--- config.mk ---
export PLATFORM = ihp-sg13g2
export DESIGN_NAME = dwt_hp_sched
export DESIGN_NICKNAME = d
export VERILOG_FILES = /design/src/rtl/dwt_pkg.sv /design/src/rtl/coef_fifo.sv /design/src/rtl/dwt_hp_sched.sv
export SDC_FILE = /design/constraint.sdc
export NUM_CORES = 1
export LEC_CHECK = 0
export ABC_AREA = 1
export BUFFER_PORTS_ARGS = -buffer_cell sg13g2_buf_2
export CAP_MARGIN = 30
export CORE_MARGIN = 22
export CORE_UTILIZATION = 37
export CTS_CLUSTER_SIZE = 7
export DETAILED_ROUTE_END_ITERATION = 8
export PLACE_DENSITY_LB_ADDON = 0.15
export SYNTH_ARGS = -nofsm -noshare
export SYNTH_HDL_FRONTEND = slang
export SYNTH_SLANG_ARGS = --single-unit
--- constraint.sdc ---
create_clock -name clk -period 1 [get_ports clk]
set_input_delay 0.05 -clock clk [delete_from_list [all_inputs] [get_ports clk]]
set_output_delay 0.05 -clock clk [all_outputs]
set_load 0.01 [all_outputs]
--- src/rtl/dwt_pkg.sv ---
`default_nettype none
// ============================================================================
// Module      : dwt_pkg
// Description : Shared constants for the DWT high-pass scheduler: FSM state
//               encoding, subtract-unit latency and a width helper.
// Revision    : 1.0 - initial release
// ============================================================================
package dwt_pkg;

    // Registered latency of the external shared subtract unit, in cycles
    localparam int c_SUB_LAT = 1;

    // Scheduler FSM encoding
    localparam int c_ST_W = 3;
    localparam logic [c_ST_W-1:0] c_ST_IDLE  = 3'd0;
    localparam logic [c_ST_W-1:0] c_ST_EVEN  = 3'd1;
    localparam logic [c_ST_W-1:0] c_ST_ODD   = 3'd2;
    localparam logic [c_ST_W-1:0] c_ST_DRAIN = 3'd3;
    localparam logic [c_ST_W-1:0] c_ST_DONE  = 3'd4;

    // Counter width for a range of n values, never narrower than one bit
    function automatic int f_cnt_w(input int n);
        return (n > 1) ? $clog2(n) : 1;
    endfunction

endpackage
`default_nettype wire

--- src/rtl/coef_fifo.sv ---
`default_nettype none
// ============================================================================
// Module      : coef_fifo
// Description : Synchronous FIFO holding {eol, coefficient} words with an
//               occupancy count. Head word is presented combinationally and
//               stays put until it is read.
// Revision    : 1.0 - initial release
// ============================================================================
module coef_fifo #(
    parameter int DEPTH = 4,
    parameter int WIDTH = 9,
    parameter int CNT_W = $clog2(DEPTH + 1)
) (
    input  logic             clk,
    input  logic             rst,
    input  logic             i_wr_en,
    input  logic [WIDTH-1:0] i_wr_data,
    input  logic             i_rd_en,
    output logic [WIDTH-1:0] o_rd_data,
    output logic [CNT_W-1:0] o_count,
    output logic             o_empty
);

    localparam int c_PTR_W = (DEPTH > 1) ? $clog2(DEPTH) : 1;

    logic [WIDTH-1:0]   r_mem [DEPTH];
    logic [c_PTR_W-1:0] r_wr_ptr;
    logic [c_PTR_W-1:0] r_rd_ptr;
    logic [CNT_W-1:0]   r_count;
    logic               w_wr;
    logic               w_rd;

    // Writes into a full FIFO and reads from an empty one are dropped
    assign w_wr      = i_wr_en && (r_count != CNT_W'(DEPTH));
    assign w_rd      = i_rd_en && (r_count != '0);
    assign o_rd_data = r_mem[r_rd_ptr];
    assign o_count   = r_count;
    assign o_empty   = (r_count == '0);

    // Storage, wrapping pointers and occupancy (simultaneous rd+wr keeps count)
    always_ff @(posedge clk) begin
        if (rst) begin
            for (int i = 0; i < DEPTH; i++) begin
                r_mem[i] <= '0;
            end
            r_wr_ptr <= '0;
            r_rd_ptr <= '0;
            r_count  <= '0;
        end else begin
            if (w_wr) begin
                r_mem[r_wr_ptr] <= i_wr_data;
                r_wr_ptr <= (r_wr_ptr == c_PTR_W'(DEPTH - 1)) ? '0 : r_wr_ptr + 1'b1;
            end
            if (w_rd) begin
                r_rd_ptr <= (r_rd_ptr == c_PTR_W'(DEPTH - 1)) ? '0 : r_rd_ptr + 1'b1;
            end
            case ({w_wr, w_rd})
                2'b10:   r_count <= r_count + 1'b1;
                2'b01:   r_count <= r_count - 1'b1;
                default: r_count <= r_count;
            endcase
        end
    end

endmodule
`default_nettype wire

--- src/rtl/dwt_hp_sched.sv ---
`default_nettype none
// ============================================================================
// Module      : dwt_hp_sched
// Description : Schedules pixel pairs of a frame onto a shared, registered
//               subtract unit and collects the high-pass coefficients with
//               row end markers into an output FIFO. Pair issue is throttled
//               so that queued plus in-flight results never exceed the FIFO.
// Revision    : 1.0 - initial release
// ============================================================================
module dwt_hp_sched
    import dwt_pkg::*;
#(
    parameter int IMG_W  = 8,
    parameter int IMG_H  = 8,
    parameter int FIFO_D = 4
) (
    input  logic       clk,
    input  logic       rst,
    input  logic       start,
    input  logic       pix_valid,
    input  logic [7:0] pix_data,
    output logic       pix_ready,
    output logic [7:0] sub_p1,
    output logic [7:0] sub_p2,
    input  logic [7:0] sub_pout,
    output logic       coef_valid,
    output logic [7:0] coef_data,
    output logic       coef_eol,
    input  logic       coef_ready,
    output logic       busy,
    output logic       done
);

    localparam int c_PAIRS_ROW = IMG_W / 2;
    localparam int c_COL_W     = f_cnt_w(c_PAIRS_ROW);
    localparam int c_ROW_W     = f_cnt_w(IMG_H);
    localparam int c_CNT_W     = $clog2(FIFO_D + 1);
    localparam int c_PEND_W    = c_CNT_W + 1;
    localparam logic [c_COL_W-1:0] c_COL_LAST = c_COL_W'(c_PAIRS_ROW - 1);
    localparam logic [c_ROW_W-1:0] c_ROW_LAST = c_ROW_W'(IMG_H - 1);

    logic [c_ST_W-1:0]   r_state;
    logic [7:0]          r_even;
    logic [7:0]          r_sub_p1;
    logic [7:0]          r_sub_p2;
    logic [c_COL_W-1:0]  r_col;
    logic [c_ROW_W-1:0]  r_row;
    logic [1:0]          r_inflight;
    logic [c_SUB_LAT:0]  r_vld_pipe;
    logic [c_SUB_LAT:0]  r_eol_pipe;

    logic [c_CNT_W-1:0]  w_fifo_count;
    logic                w_fifo_empty;
    logic [8:0]          w_fifo_rd_data;
    logic [c_PEND_W-1:0] w_pending;
    logic                w_odd_ready;
    logic                w_issue;
    logic                w_col_last;
    logic                w_last_pair;
    logic                w_wr;
    logic                w_rd;

    // Everything already committed to the FIFO, whether stored or still in the pipe
    assign w_pending   = c_PEND_W'(w_fifo_count) + c_PEND_W'(r_inflight);
    assign w_odd_ready = (r_state == c_ST_ODD) && (w_pending < c_PEND_W'(FIFO_D));
    assign w_issue     = w_odd_ready && pix_valid;
    assign w_col_last  = (r_col == c_COL_LAST);
    assign w_last_pair = w_col_last && (r_row == c_ROW_LAST);

    // Result of a pair lands in the FIFO once its valid reaches the pipe end
    assign w_wr = r_vld_pipe[c_SUB_LAT];
    assign w_rd = coef_valid && coef_ready;

    assign pix_ready  = (r_state == c_ST_EVEN) || w_odd_ready;
    assign sub_p1     = r_sub_p1;
    assign sub_p2     = r_sub_p2;
    assign coef_valid = !w_fifo_empty;
    assign coef_data  = w_fifo_rd_data[7:0];
    assign coef_eol   = w_fifo_rd_data[8] && coef_valid;
    assign busy       = (r_state != c_ST_IDLE);
    assign done       = (r_state == c_ST_DONE);

    // Scheduler FSM: pairs pixels, issues operands and tracks frame position
    always_ff @(posedge clk) begin
        if (rst) begin
            r_state  <= c_ST_IDLE;
            r_even   <= 8'h00;
            r_sub_p1 <= 8'h00;
            r_sub_p2 <= 8'h00;
            r_col    <= '0;
            r_row    <= '0;
        end else begin
            case (r_state)
                c_ST_IDLE: begin
                    if (start) begin
                        r_state <= c_ST_EVEN;
                    end
                end
                c_ST_EVEN: begin
                    if (pix_valid) begin
                        r_even  <= pix_data;
                        r_state <= c_ST_ODD;
                    end
                end
                c_ST_ODD: begin
                    if (w_issue) begin
                        r_sub_p1 <= r_even;
                        r_sub_p2 <= pix_data;
                        if (w_col_last) begin
                            r_col <= '0;
                            r_row <= (r_row == c_ROW_LAST) ? '0 : r_row + 1'b1;
                        end else begin
                            r_col <= r_col + 1'b1;
                        end
                        r_state <= w_last_pair ? c_ST_DRAIN : c_ST_EVEN;
                    end
                end
                c_ST_DRAIN: begin
                    if ((r_inflight == 2'd0) && w_fifo_empty) begin
                        r_state <= c_ST_DONE;
                    end
                end
                c_ST_DONE: begin
                    r_state <= c_ST_IDLE;
                end
                default: begin
                    r_state <= c_ST_IDLE;
                end
            endcase
        end
    end

    // Valid/eol tags ride alongside the operands through the subtract latency
    always_ff @(posedge clk) begin
        if (rst) begin
            r_vld_pipe <= '0;
            r_eol_pipe <= '0;
        end else begin
            r_vld_pipe <= {r_vld_pipe[c_SUB_LAT-1:0], w_issue};
            r_eol_pipe <= {r_eol_pipe[c_SUB_LAT-1:0], w_col_last};
        end
    end

    // Pairs issued but not yet written into the FIFO
    always_ff @(posedge clk) begin
        if (rst) begin
            r_inflight <= 2'd0;
        end else begin
            case ({w_issue, w_wr})
                2'b10:   r_inflight <= r_inflight + 1'b1;
                2'b01:   r_inflight <= r_inflight - 1'b1;
                default: r_inflight <= r_inflight;
            endcase
        end
    end

    coef_fifo #(
        .DEPTH (FIFO_D),
        .WIDTH (9),
        .CNT_W (c_CNT_W)
    ) u_fifo (
        .clk       (clk),
        .rst       (rst),
        .i_wr_en   (w_wr),
        .i_wr_data ({r_eol_pipe[c_SUB_LAT], sub_pout}),
        .i_rd_en   (w_rd),
        .o_rd_data (w_fifo_rd_data),
        .o_count   (w_fifo_count),
        .o_empty   (w_fifo_empty)
    );

endmodule
`default_nettype wire
# ---- Word level (Yosys, flattened, before mapping)
# Memory sizes are Yosys's and may differ from the RTL's. A register that Yosys moved wholly into a read port is not among the register bits.
# Index checks and enable logic that the tools add are counted.
dict set report word_totals {
  inputBits 21
  out_inout_bits 29
  ram_bits 36
  wordCells 84
  n_memories 1
  register_bits 45
}
dict set report classes {
  reduce_logical 22
  muxes 22
  n_eq_ne 17
  n_addsub 9
  magnitude_cmp 1
}
# name words word_bits rd rd_clocked_by_memory_dff write_ports line_no
set memory_table {}
lappend memory_table {u_fifo.r_mem 4 9 1 1 4 coef_fifo.sv:26} ;# logic [WIDTH-1:0] r_mem [DEPTH];
# op count
set ops {}
lappend ops {{two-way mux 3 bit} 5}
lappend ops {{two-way mux 2 bit} 7}
lappend ops {{case mux 3 bit (4 select lines)} 1}
lappend ops {{== test 2 bit, second input constant} 5}
lappend ops {{two-way mux 9 bit} 1}
lappend ops {{OR reduction 9 bit} 1}
lappend ops {{adder 2 x 1 -> 2 bit, second input constant} 4}
lappend ops {{logical AND 1 bit} 8}
lappend ops {{!= test 2 bit, second input constant} 4}
lappend ops {{adder 3 x 1 -> 3 bit, second input constant} 2}
lappend ops {{== test 3 x 2 -> 1 bit, second input constant} 2}
lappend ops {{== test 3 bit, second input constant} 2}
lappend ops {{zero test 3 bit} 2}
lappend ops {{two-way mux 1 bit} 6}
lappend ops {{case mux 3 bit (2 select lines)} 1}
lappend ops {{nonzero test 3 bit} 2}
lappend ops {{adder 3 x 2 -> 4 bit} 1}
lappend ops {{== test 2 x 1 -> 1 bit, second input constant} 2}
lappend ops {{less-than comparator 4 x 3 -> 1 bit, second input constant} 1}
lappend ops {{case mux 2 bit (2 select lines)} 1}
lappend ops {{AND reduction 2 bit} 2}
lappend ops {{AND reduction 4 bit} 1}
lappend ops {{nonzero test 2 bit} 2}
lappend ops {{== test 3 x 1 -> 1 bit, second input constant} 1}
lappend ops {{other kinds (7)} 7}

# ---- Longest topological paths before layout
# Gate-level depths: netlist of the first run.
dict set report logic_depth {
  ltp_word 7
  depth_mapped 9
  depth_no_buf 9
}

# ---- Cells and area by module
# From an unflattened synthesis of the first run, not the netlist that was laid out.
dict set report unflattened {
  hier_cells 457
  area_unflattened_um2 7177.4
}
# module cells_per_inst n_inst area_each_um2 seq_area_each_um2
set modules_own_cells {}
lappend modules_own_cells {coef_fifo 264 1 4007.7 2204.5}
lappend modules_own_cells {dwt_hp_sched 193 1 3169.8 1861.6}

# ---- Least setup slack after synthesis of the first run
# OpenSTA, ideal clock, no wires.
dict set report synth_timing {
  path_type {flip-flop to flip-flop}
  start {register r_state[0]}
  end {register r_sub_p2[6] (netlist: sub_p2[6])}
  setup_slack_ns -0.028
  arrival_ns 0.906
  setup_time_ns 0.122
  path_stages_with_launch 9
  n_path_buf 2
  t_required_ns 0.878
  synth_period_minus_slack_ns 1.028
  cell_sequence {dfrbpq_1 -> nor2_2 -> nand2_2 -> nor2_2 -> nand3_1 -> buf_4 -> buf_4 -> o21ai_1 -> a21oi_1}
}
dict set report synth_via {
  elab_chain_len 4
}
# item line_no
set synth_rtl {}
lappend synth_rtl {{from (decl)} dwt_hp_sched.sv:42} ;# logic [c_ST_W-1:0] r_state;
lappend synth_rtl {{from (signal assigned)} dwt_hp_sched.sv:86} ;# r_state <= c_ST_IDLE;
lappend synth_rtl {{from (signal assigned)} dwt_hp_sched.sv:96} ;# r_state <= c_ST_EVEN;
lappend synth_rtl {{from (signal assigned)} dwt_hp_sched.sv:102} ;# r_state <= c_ST_ODD;
lappend synth_rtl {{== test 3 x 2 -> 1 bit *} {dwt_hp_sched.sv:65, dwt_hp_sched.sv:93}}
lappend synth_rtl {{logical AND 1 bit} dwt_hp_sched.sv:65} ;# assign w_odd_ready = (r_state == c_ST_ODD) && (w_pending < c_PEND_W'(FIFO_D));
lappend synth_rtl {{logical AND 1 bit} dwt_hp_sched.sv:66} ;# assign w_issue = w_odd_ready && pix_valid;
lappend synth_rtl {{AND reduction 2 bit (no source line) *} --}
lappend synth_rtl {{to (signal assigned)} dwt_hp_sched.sv:108} ;# r_sub_p2 <= pix_data;
lappend synth_rtl {{to (decl)} dwt_hp_sched.sv:45} ;# logic [7:0] r_sub_p2;
# Mark *: on every way between the ends. The rest lies on a longest branch, timed or not.
# A chain may end at the register's enable or synchronous reset.

==> results of run 1 <==
## report_power, final
part / switching, mW / internal [mW]
clock network: 0.907 / 1.27
logic: 0.893 / 0.914
registers: 0.105 / 4.82
## worst min-delay path: stages
cell,delay (ns)
buf_2,0.06
nand2_2,0.05
inv_1,0.05
nor2_1,0.08
nor3_1,0.05
## repair_timing
item / CTS / global route
pin swaps: 12 / 24
setup endpoints to repair: 77 / 88
gates resized for setup: 91 / 77
setup buffers: 11 / 16
hold buffers: 17 / 0
hold endpoints to repair: 49 / 0
## metrics by stage
step	std cells	hold WS (ns)	utilization, %
floorplan	544	0.172	-
global placement	655	0.244	46.4
detailed placement	655	0.246	46.4
CTS	715	0.00527	53.2
global route	727	0.0215	56.0
finish	727	0.0256	56.0
## synthesized netlist by cell type
master	instances
a21oi_1	54
nand3_1	6
nand3b_1	1
tiehi	1
nand2_2	3
nand2b_1	1
dfrbpq_1	83
nor2_1	34
xnor2_1	1
nor2b_2	1
xor2_1	1
a21oi_2	1
buf_8	1
nor3_1	11
buf_1	11
a21o_1	2
nand4_1	2
a22oi_1	8
inv_2	1
nand2_1	82
buf_4	2
nor2b_1	5
nor2_2	4
buf_2	2
o21ai_1	67
nor3_2	2
inv_1	75
## state kept, by name (all words and copies together), names as in the netlist, 3 cells and up, named ones only
register	flops
r_even	8
r_row	3
r_state	3
sub_p1	8
sub_p2	8
u_fifo.o_count	3
u_fifo.r_mem	36
## layout by cell type (no fill, tap or decap), drive strengths merged
| cell | Yosys | layout |
|---|---|---|
| nor2 | 38 | 38 |
| xnor2 | 1 | 1 |
| nand2b | 1 | 1 |
| dlygate4sd3 | 0 | 17 |
| a21o | 2 | 2 |
| nor3 | 13 | 13 |
| nand4 | 2 | 2 |
| nand3 | 6 | 6 |
| tiehi | 1 | 83 |
| xor2 | 1 | 1 |
| a22oi | 8 | 8 |
| inv | 76 | 89 |
| nand2 | 85 | 85 |
| a21oi | 55 | 55 |
| nor2b | 6 | 6 |
| buf | 16 | 169 |
| o21ai | 67 | 67 |
| nand3b | 1 | 1 |
| dfrbpq | 83 | 83 |
## routing by layer
layer	part of all wire [%]	routed length (um)	global-route usage, %
Metal3	40	5620	8.90
Metal2	58	8260	15.1
Metal5	0	0	0
Metal4	1.8	260	0
## area by class of cell
class | count | area [um2]
timing repair buffer | 167 | 2060
multi-input combinational | 286 | 2870
fill | 1036 | 8270
sequential | 83 | 4080
clock inverter | 13 | 70.8
inverter | 76 | 450
clock buffer | 19 | 406
tie | 83 | 602
## cell families (layout without fill, tap and decap cells)
| group | after synthesis | in the layout | synth area share, % |
|---|---|---|---|
| compound gates | 132 | 132 | 17.2 |
| flops | 83 | 83 | 57.3 |
| simple gates | 152 | 152 | 17.0 |
| other cells | 1 | 83 | 0.102 |
| xor+xnor | 2 | 2 | 0.409 |
| buf+inv | 92 | 275 | 7.97 |
## worst min-delay path by stage
stage,depth (start not counted),startpoint,endpoint
final,5,coef_ready,u_fifo.r_rd_ptr[0]
after floorplan,2,sub_pout[0],u_fifo.r_mem[2][0]
after global routing,5,coef_ready,u_fifo.r_rd_ptr[0]
after detailed placement,3,sub_pout[5],u_fifo.r_mem[2][5]
after global placement,3,sub_pout[1],u_fifo.r_mem[2][1]
after CTS,5,coef_ready,u_fifo.r_rd_ptr[0]
==> flow_summary_export.csv, run 1 <==
group,metric,value,unit
status,outcome,"complete, but fails checks",
status,violations,"fanout limit, setup timing",
worst_setup_path,worst_path_max_delay_cell,"dfrbpq_2",
floorplan,core-area,0.0188,mm2
sta,worst_slew_pin_slew,0.230,ns
placed_design,dpl.hpwl,10300,um
floorplan,start_util,37.7,%
placed_design,gp_congestion,0.512,
worst_setup_path,end_kind,"flop",
run,maxCapViolCount,0,
floorplan,die_h,183,um
finish,drive_above_1_share,32.6,%
yosys,yosys-top-cells-area,"dfrbpq_1, o21ai_1, nand2_1",
sta,min_period_over_period,107,%
floorplan,rows,36,
clock_network,cts_sinks,83,
grt,grt_pass1_vias,3604,
detailed_routing,dr.pass1.iters,4,
power_and_ir_drop,pwr_density_cell,846,mW/mm2
detailed_routing,wl_per_cell,19.4,um
sta,finalCriticalPeriod,1.07,ns
worst_setup_path,crit_type,"flop to flop",
detailed_routing,routed_wl,14100,um
placed_design,portBuffers,49,
worst_setup_path,r2r_start,"u_fifo.o_count[1]",
grt,grtUsageTotal,5.82,%
finish,syn2layout_area_growth,48.4,%
worst_setup_path,reg2regPathDepth,8,
finish,antenna_cells,0,
floorplan,die_x,183,um
yosys,syn_area_per_cell,15.4,um2
yosys,syn_inst,462,
detailed_routing,drt.antenna.violating_nets,0,
sta,fin_setup_tns,-2.11,ns
power_and_ir_drop,p_leak,587,nW
worst_setup_path,r2r_setup_slack,-0.07,ns
clock_network,clock_latency,0.34,ns
grt,grt_max_degree,17,
clock_network,cts_tree,"done",
sta,maxSlewHeadroom,90.8,%
worst_setup_path,max_stage_delay,0.22,ns
worst_setup_path,crit_family,"buffers and inverters",
yosys,synth_area,0.00710,mm2
yosys,synth_cell_types,27,
worst_setup_path,crit_end,"u_fifo.r_mem[1][5]",
worst_setup_path,reg2reg_to,"u_fifo.r_mem[1][5]",
yosys,ys_seq_elements,83,
sta,layout_setup_ws,-0.0679,ns
floorplan,io_pins,50,
worst_setup_path,crit_path_start_kind,"flop",
placed_design,place_area,0.00872,mm2
clock_network,cts_buffer_depth,2,
floorplan,nWellTaps,0,
worst_setup_path,worstPathCellList,"nor2_2, a21oi_2, buf_1, nand4_1, inv_1, buf_8, nand2_2, o21ai_1",
clock_network,h-tree-depth,4,
floorplan,die_area,0.0333,mm2
yosys,yosys_warnings,1,
grt,grt_pass1_wl,22300,um
worst_setup_path,required,1.21,ns
yosys,yosysTopAreaCell,"dfrbpq_1",
power_and_ir_drop,vdd_drop_max,12300,uV
sta,finalSetupViolations,54,
clock_network,path_clk_slew,0.04,ns
clock_network,cts_root_buffer,"buf_4",
sta,rsz0062_at_grt,"yes",
sta,fmax,936,MHz
power_and_ir_drop,power,8.91,mW
worst_setup_path,cp_num_buf_inv,3,
sta,fin_skew,0.00373,ns
worst_setup_path,startpoint,"u_fifo.o_count[1]",
finish,design_area,0.0105,mm2
worst_setup_path,crit_arrival,1.28,ns
finish,fin_nets,735,
clock_network,cts_buffers,17,
detailed_routing,drcViolationCount,0,
yosys,synth_top_area_share,57.3,%
detailed_routing,drt_iter0_drc,120,
worst_setup_path,cp.depth,8,
grt,antenna_found_initial,0,
worst_setup_path,cp_max_fo,7,
sta,hold_violations,0,
placed_design,place_ws,-0.108,ns
worst_hold_path,min_path_type,"primary input to flop",
sta,drv_slew,0,
detailed_routing,vias,3548,
detailed_routing,viasPerCell,4.88,
grt,grt_overflow,0,
sta,drv_fanout,1,
yosys,ys_seq_area_share,57.3,%
Power figures use the tool's default switching activity.
==> run 2: changes to the inputs <==
--- a/config.mk
+++ b/config.mk
@@ -9,7 +9,7 @@
 export BUFFER_PORTS_ARGS = -buffer_cell sg13g2_buf_2
 export CAP_MARGIN = 30
 export CORE_MARGIN = 22
-export CORE_UTILIZATION = 37
+export CORE_UTILIZATION = 52
 export CTS_CLUSTER_SIZE = 7
 export DETAILED_ROUTE_END_ITERATION = 8
 export PLACE_DENSITY_LB_ADDON = 0.15
==> run 2 against run 1 <==
Net effect:
- the run still ends with fanout limit, setup timing unresolved
- register-to-register slack got worse by 0.02 ns
- via count rose by 4.6%
- die area fell by 22%
- clock power barely moved
- total power fell by 0.19%
- sequential cell count did not move
- count of clock-buffer cells in the layout did not move
- final cell count fell by 0.96%
- largest cell class unchanged
- highest routed layer unchanged
==> flow_summary_export.csv, run 2 (synthesis results as in run 1) <==
group,metric,value,unit
detailed_routing,drt_iter0_drc,273,
sta,hold_violations,0,
detailed_routing,vias,3710,
floorplan,nWellTaps,0,
placed_design,dpl.hpwl,10100,um
grt,grtUsageTotal,7.35,%
detailed_routing,wl_per_cell,19.7,um
sta,finalSetupViolations,70,
detailed_routing,routed_wl,14200,um
sta,fin_skew,0.00542,ns
floorplan,die_area,0.0259,mm2
sta,finalCriticalPeriod,1.09,ns
sta,rsz0062_at_grt,"yes",
finish,final_util,77.9,%
grt,grt_overflow,0,
placed_design,place_ws,-0.0900,ns
floorplan,core-area,0.0132,mm2
sta,maxSlewHeadroom,92.6,%
clock_network,cts_root_buffer,"buf_4",
detailed_routing,viasPerCell,5.15,
placed_design,gp_congestion,0.514,
floorplan,io_pins,50,
grt,grt_pass1_vias,3574,
clock_network,h-tree-depth,4,
finish,drive_above_1_share,31.4,%
grt,grt_pass1_wl,22000,um
clock_network,cts_buffer_depth,2,
detailed_routing,drcViolationCount,0,
run,maxCapViolCount,0,
sta,hold_ws,0.0311,ns
finish,layout_commonest_cell,"tiehi",
finish,layout_common_cells,"tiehi, inv_1, dfrbpq_1, buf_2, o21ai_1",
sta,layout_setup_ws,-0.0922,ns
sta,fmax,916,MHz
power_and_ir_drop,pwr_density_cell,863,mW/mm2
sta,min_period_over_period,109,%
clock_network,cts_tree,"done",
finish,largest-register,"u_fifo.r_mem",
clock_network,path_clk_slew,0.04,ns
placed_design,dp_cells,643,
sta,drv_slew,0,
detailed_routing,drt.antenna.violating_nets,0,
grt,grt_max_degree,17,
sta,drv_fanout,1,
worst_hold_path,min_path_type,"primary input to flop",
clock_network,cts_buffers,17,
detailed_routing,dr.pass1.iters,4,
finish,multi_input_area,0.00281,mm2
sta,worst_slew_pin_slew,0.187,ns
power_and_ir_drop,vdd_drop_max,15600,uV
power_and_ir_drop,p_leak,269,nW
floorplan,rows,30,
status,violations,"fanout limit, setup timing",
grt,antenna_found_initial,0,
status,outcome,"complete, but fails checks",
worst_setup_path,crit_arrival,1.04,ns
placed_design,portBuffers,49,
floorplan,die_x,161,um
floorplan,die_h,161,um
finish,largest_reg_flops,36,
finish,final_cells,720,
sta,fin_setup_tns,-2.64,ns
finish,register_area,0.00408,mm2
floorplan,start_util,53.7,%
clock_network,cts_sinks,83,
worst_setup_path,required,0.95,ns
clock_network,clock_latency,0.33,ns
worst_setup_path,end_kind,"output port",
worst_setup_path,cp_max_fo,4,
finish,fillCellCount,525,
worst_setup_path,crit_type,"flop to output port",
worst_setup_path,crit_path_start_kind,"flop",
finish,fin_nets,728,
finish,antenna_cells,0,
finish,syn2layout_area_growth,45.2,%
-- run 2: cell count changes in the layout (fill, tap and decap cells not counted), moves of 2 or more --
cell	previous run	this run
buf_1	57	47
nand2_2	59	41
buf_4	7	5
nor2_2	21	23
inv_4	0	3
nand2_1	26	44
buf_2	63	71
nor2_1	17	15
buf_16	5	2
inv_8	2	0
-- run 2: worst max-delay path: stages, from the launching register on --
cell and delay [ns]:
dfrbpq_2 0.21, buf_2 0.09, buf_8 0.07, nor3_2 0.10, buf_1 0.11, a21oi_2 0.03, buf_2 0.09
-- run 2: stage by stage --
| step | total power, mW | cell area (um2) |
|---|---|---|
| floorplan | 5.60 | 7710 |
| global placement | 6.07 | 8610 |
| detailed placement | 6.12 | 8610 |
| CTS | 8.59 | 9770 |
| global route | 9.24 | 10300 |
| finish | 8.90 | 10300 |
-- run 2: worst paths after layout --
path                      from            endpoint  slack (ns)  cells after the start
max          u_fifo.o_count[1]            coef_eol       -0.09                      6
min reg2reg      r_eol_pipe[0]       r_eol_pipe[1]        0.26                      1
min                        rst   u_fifo.o_count[1]        0.03                      3
max reg2reg  u_fifo.o_count[1]  u_fifo.r_mem[3][7]       -0.09                      7
-- run 2: cell type report --
cell class	instances	area share, %
Sequential cell	83	39.6
Multi-Input combinational cell	286	27.3
Tie cell	83	5.85
Clock buffer	19	3.94
Timing Repair Buffer	160	18.4
Inverter	76	4.28
Clock inverter	13	0.687
-- run 2: routing by layer --
layer | wire, um | up-vias | global-route usage (%)
Metal5 | 0 | - | 0
Metal4 | 669 | 0 | 0
Metal3 | 5510 | 117 | 10.5
Metal2 | 8030 | 1619 | 20.1
Metal1 | - | 1974 | -
-- run 2: power by group --
part | internal, mW | total, mW | switching (mW)
logic | 0.880 | 1.81 | 0.926
clock network | 1.27 | 2.15 | 0.887
registers | 4.83 | 4.94 | 0.109
-- run 2: what timing repair did --
action                                 4_1_cts  5_1_grt
setup endpoints to repair                   71       88
cloned                                       0        0
pin swaps                                    9       32
setup buffers                               13       18
endpoints found under the hold margin       44        0
gates resized for setup                     76       79
hold buffers                                17        0
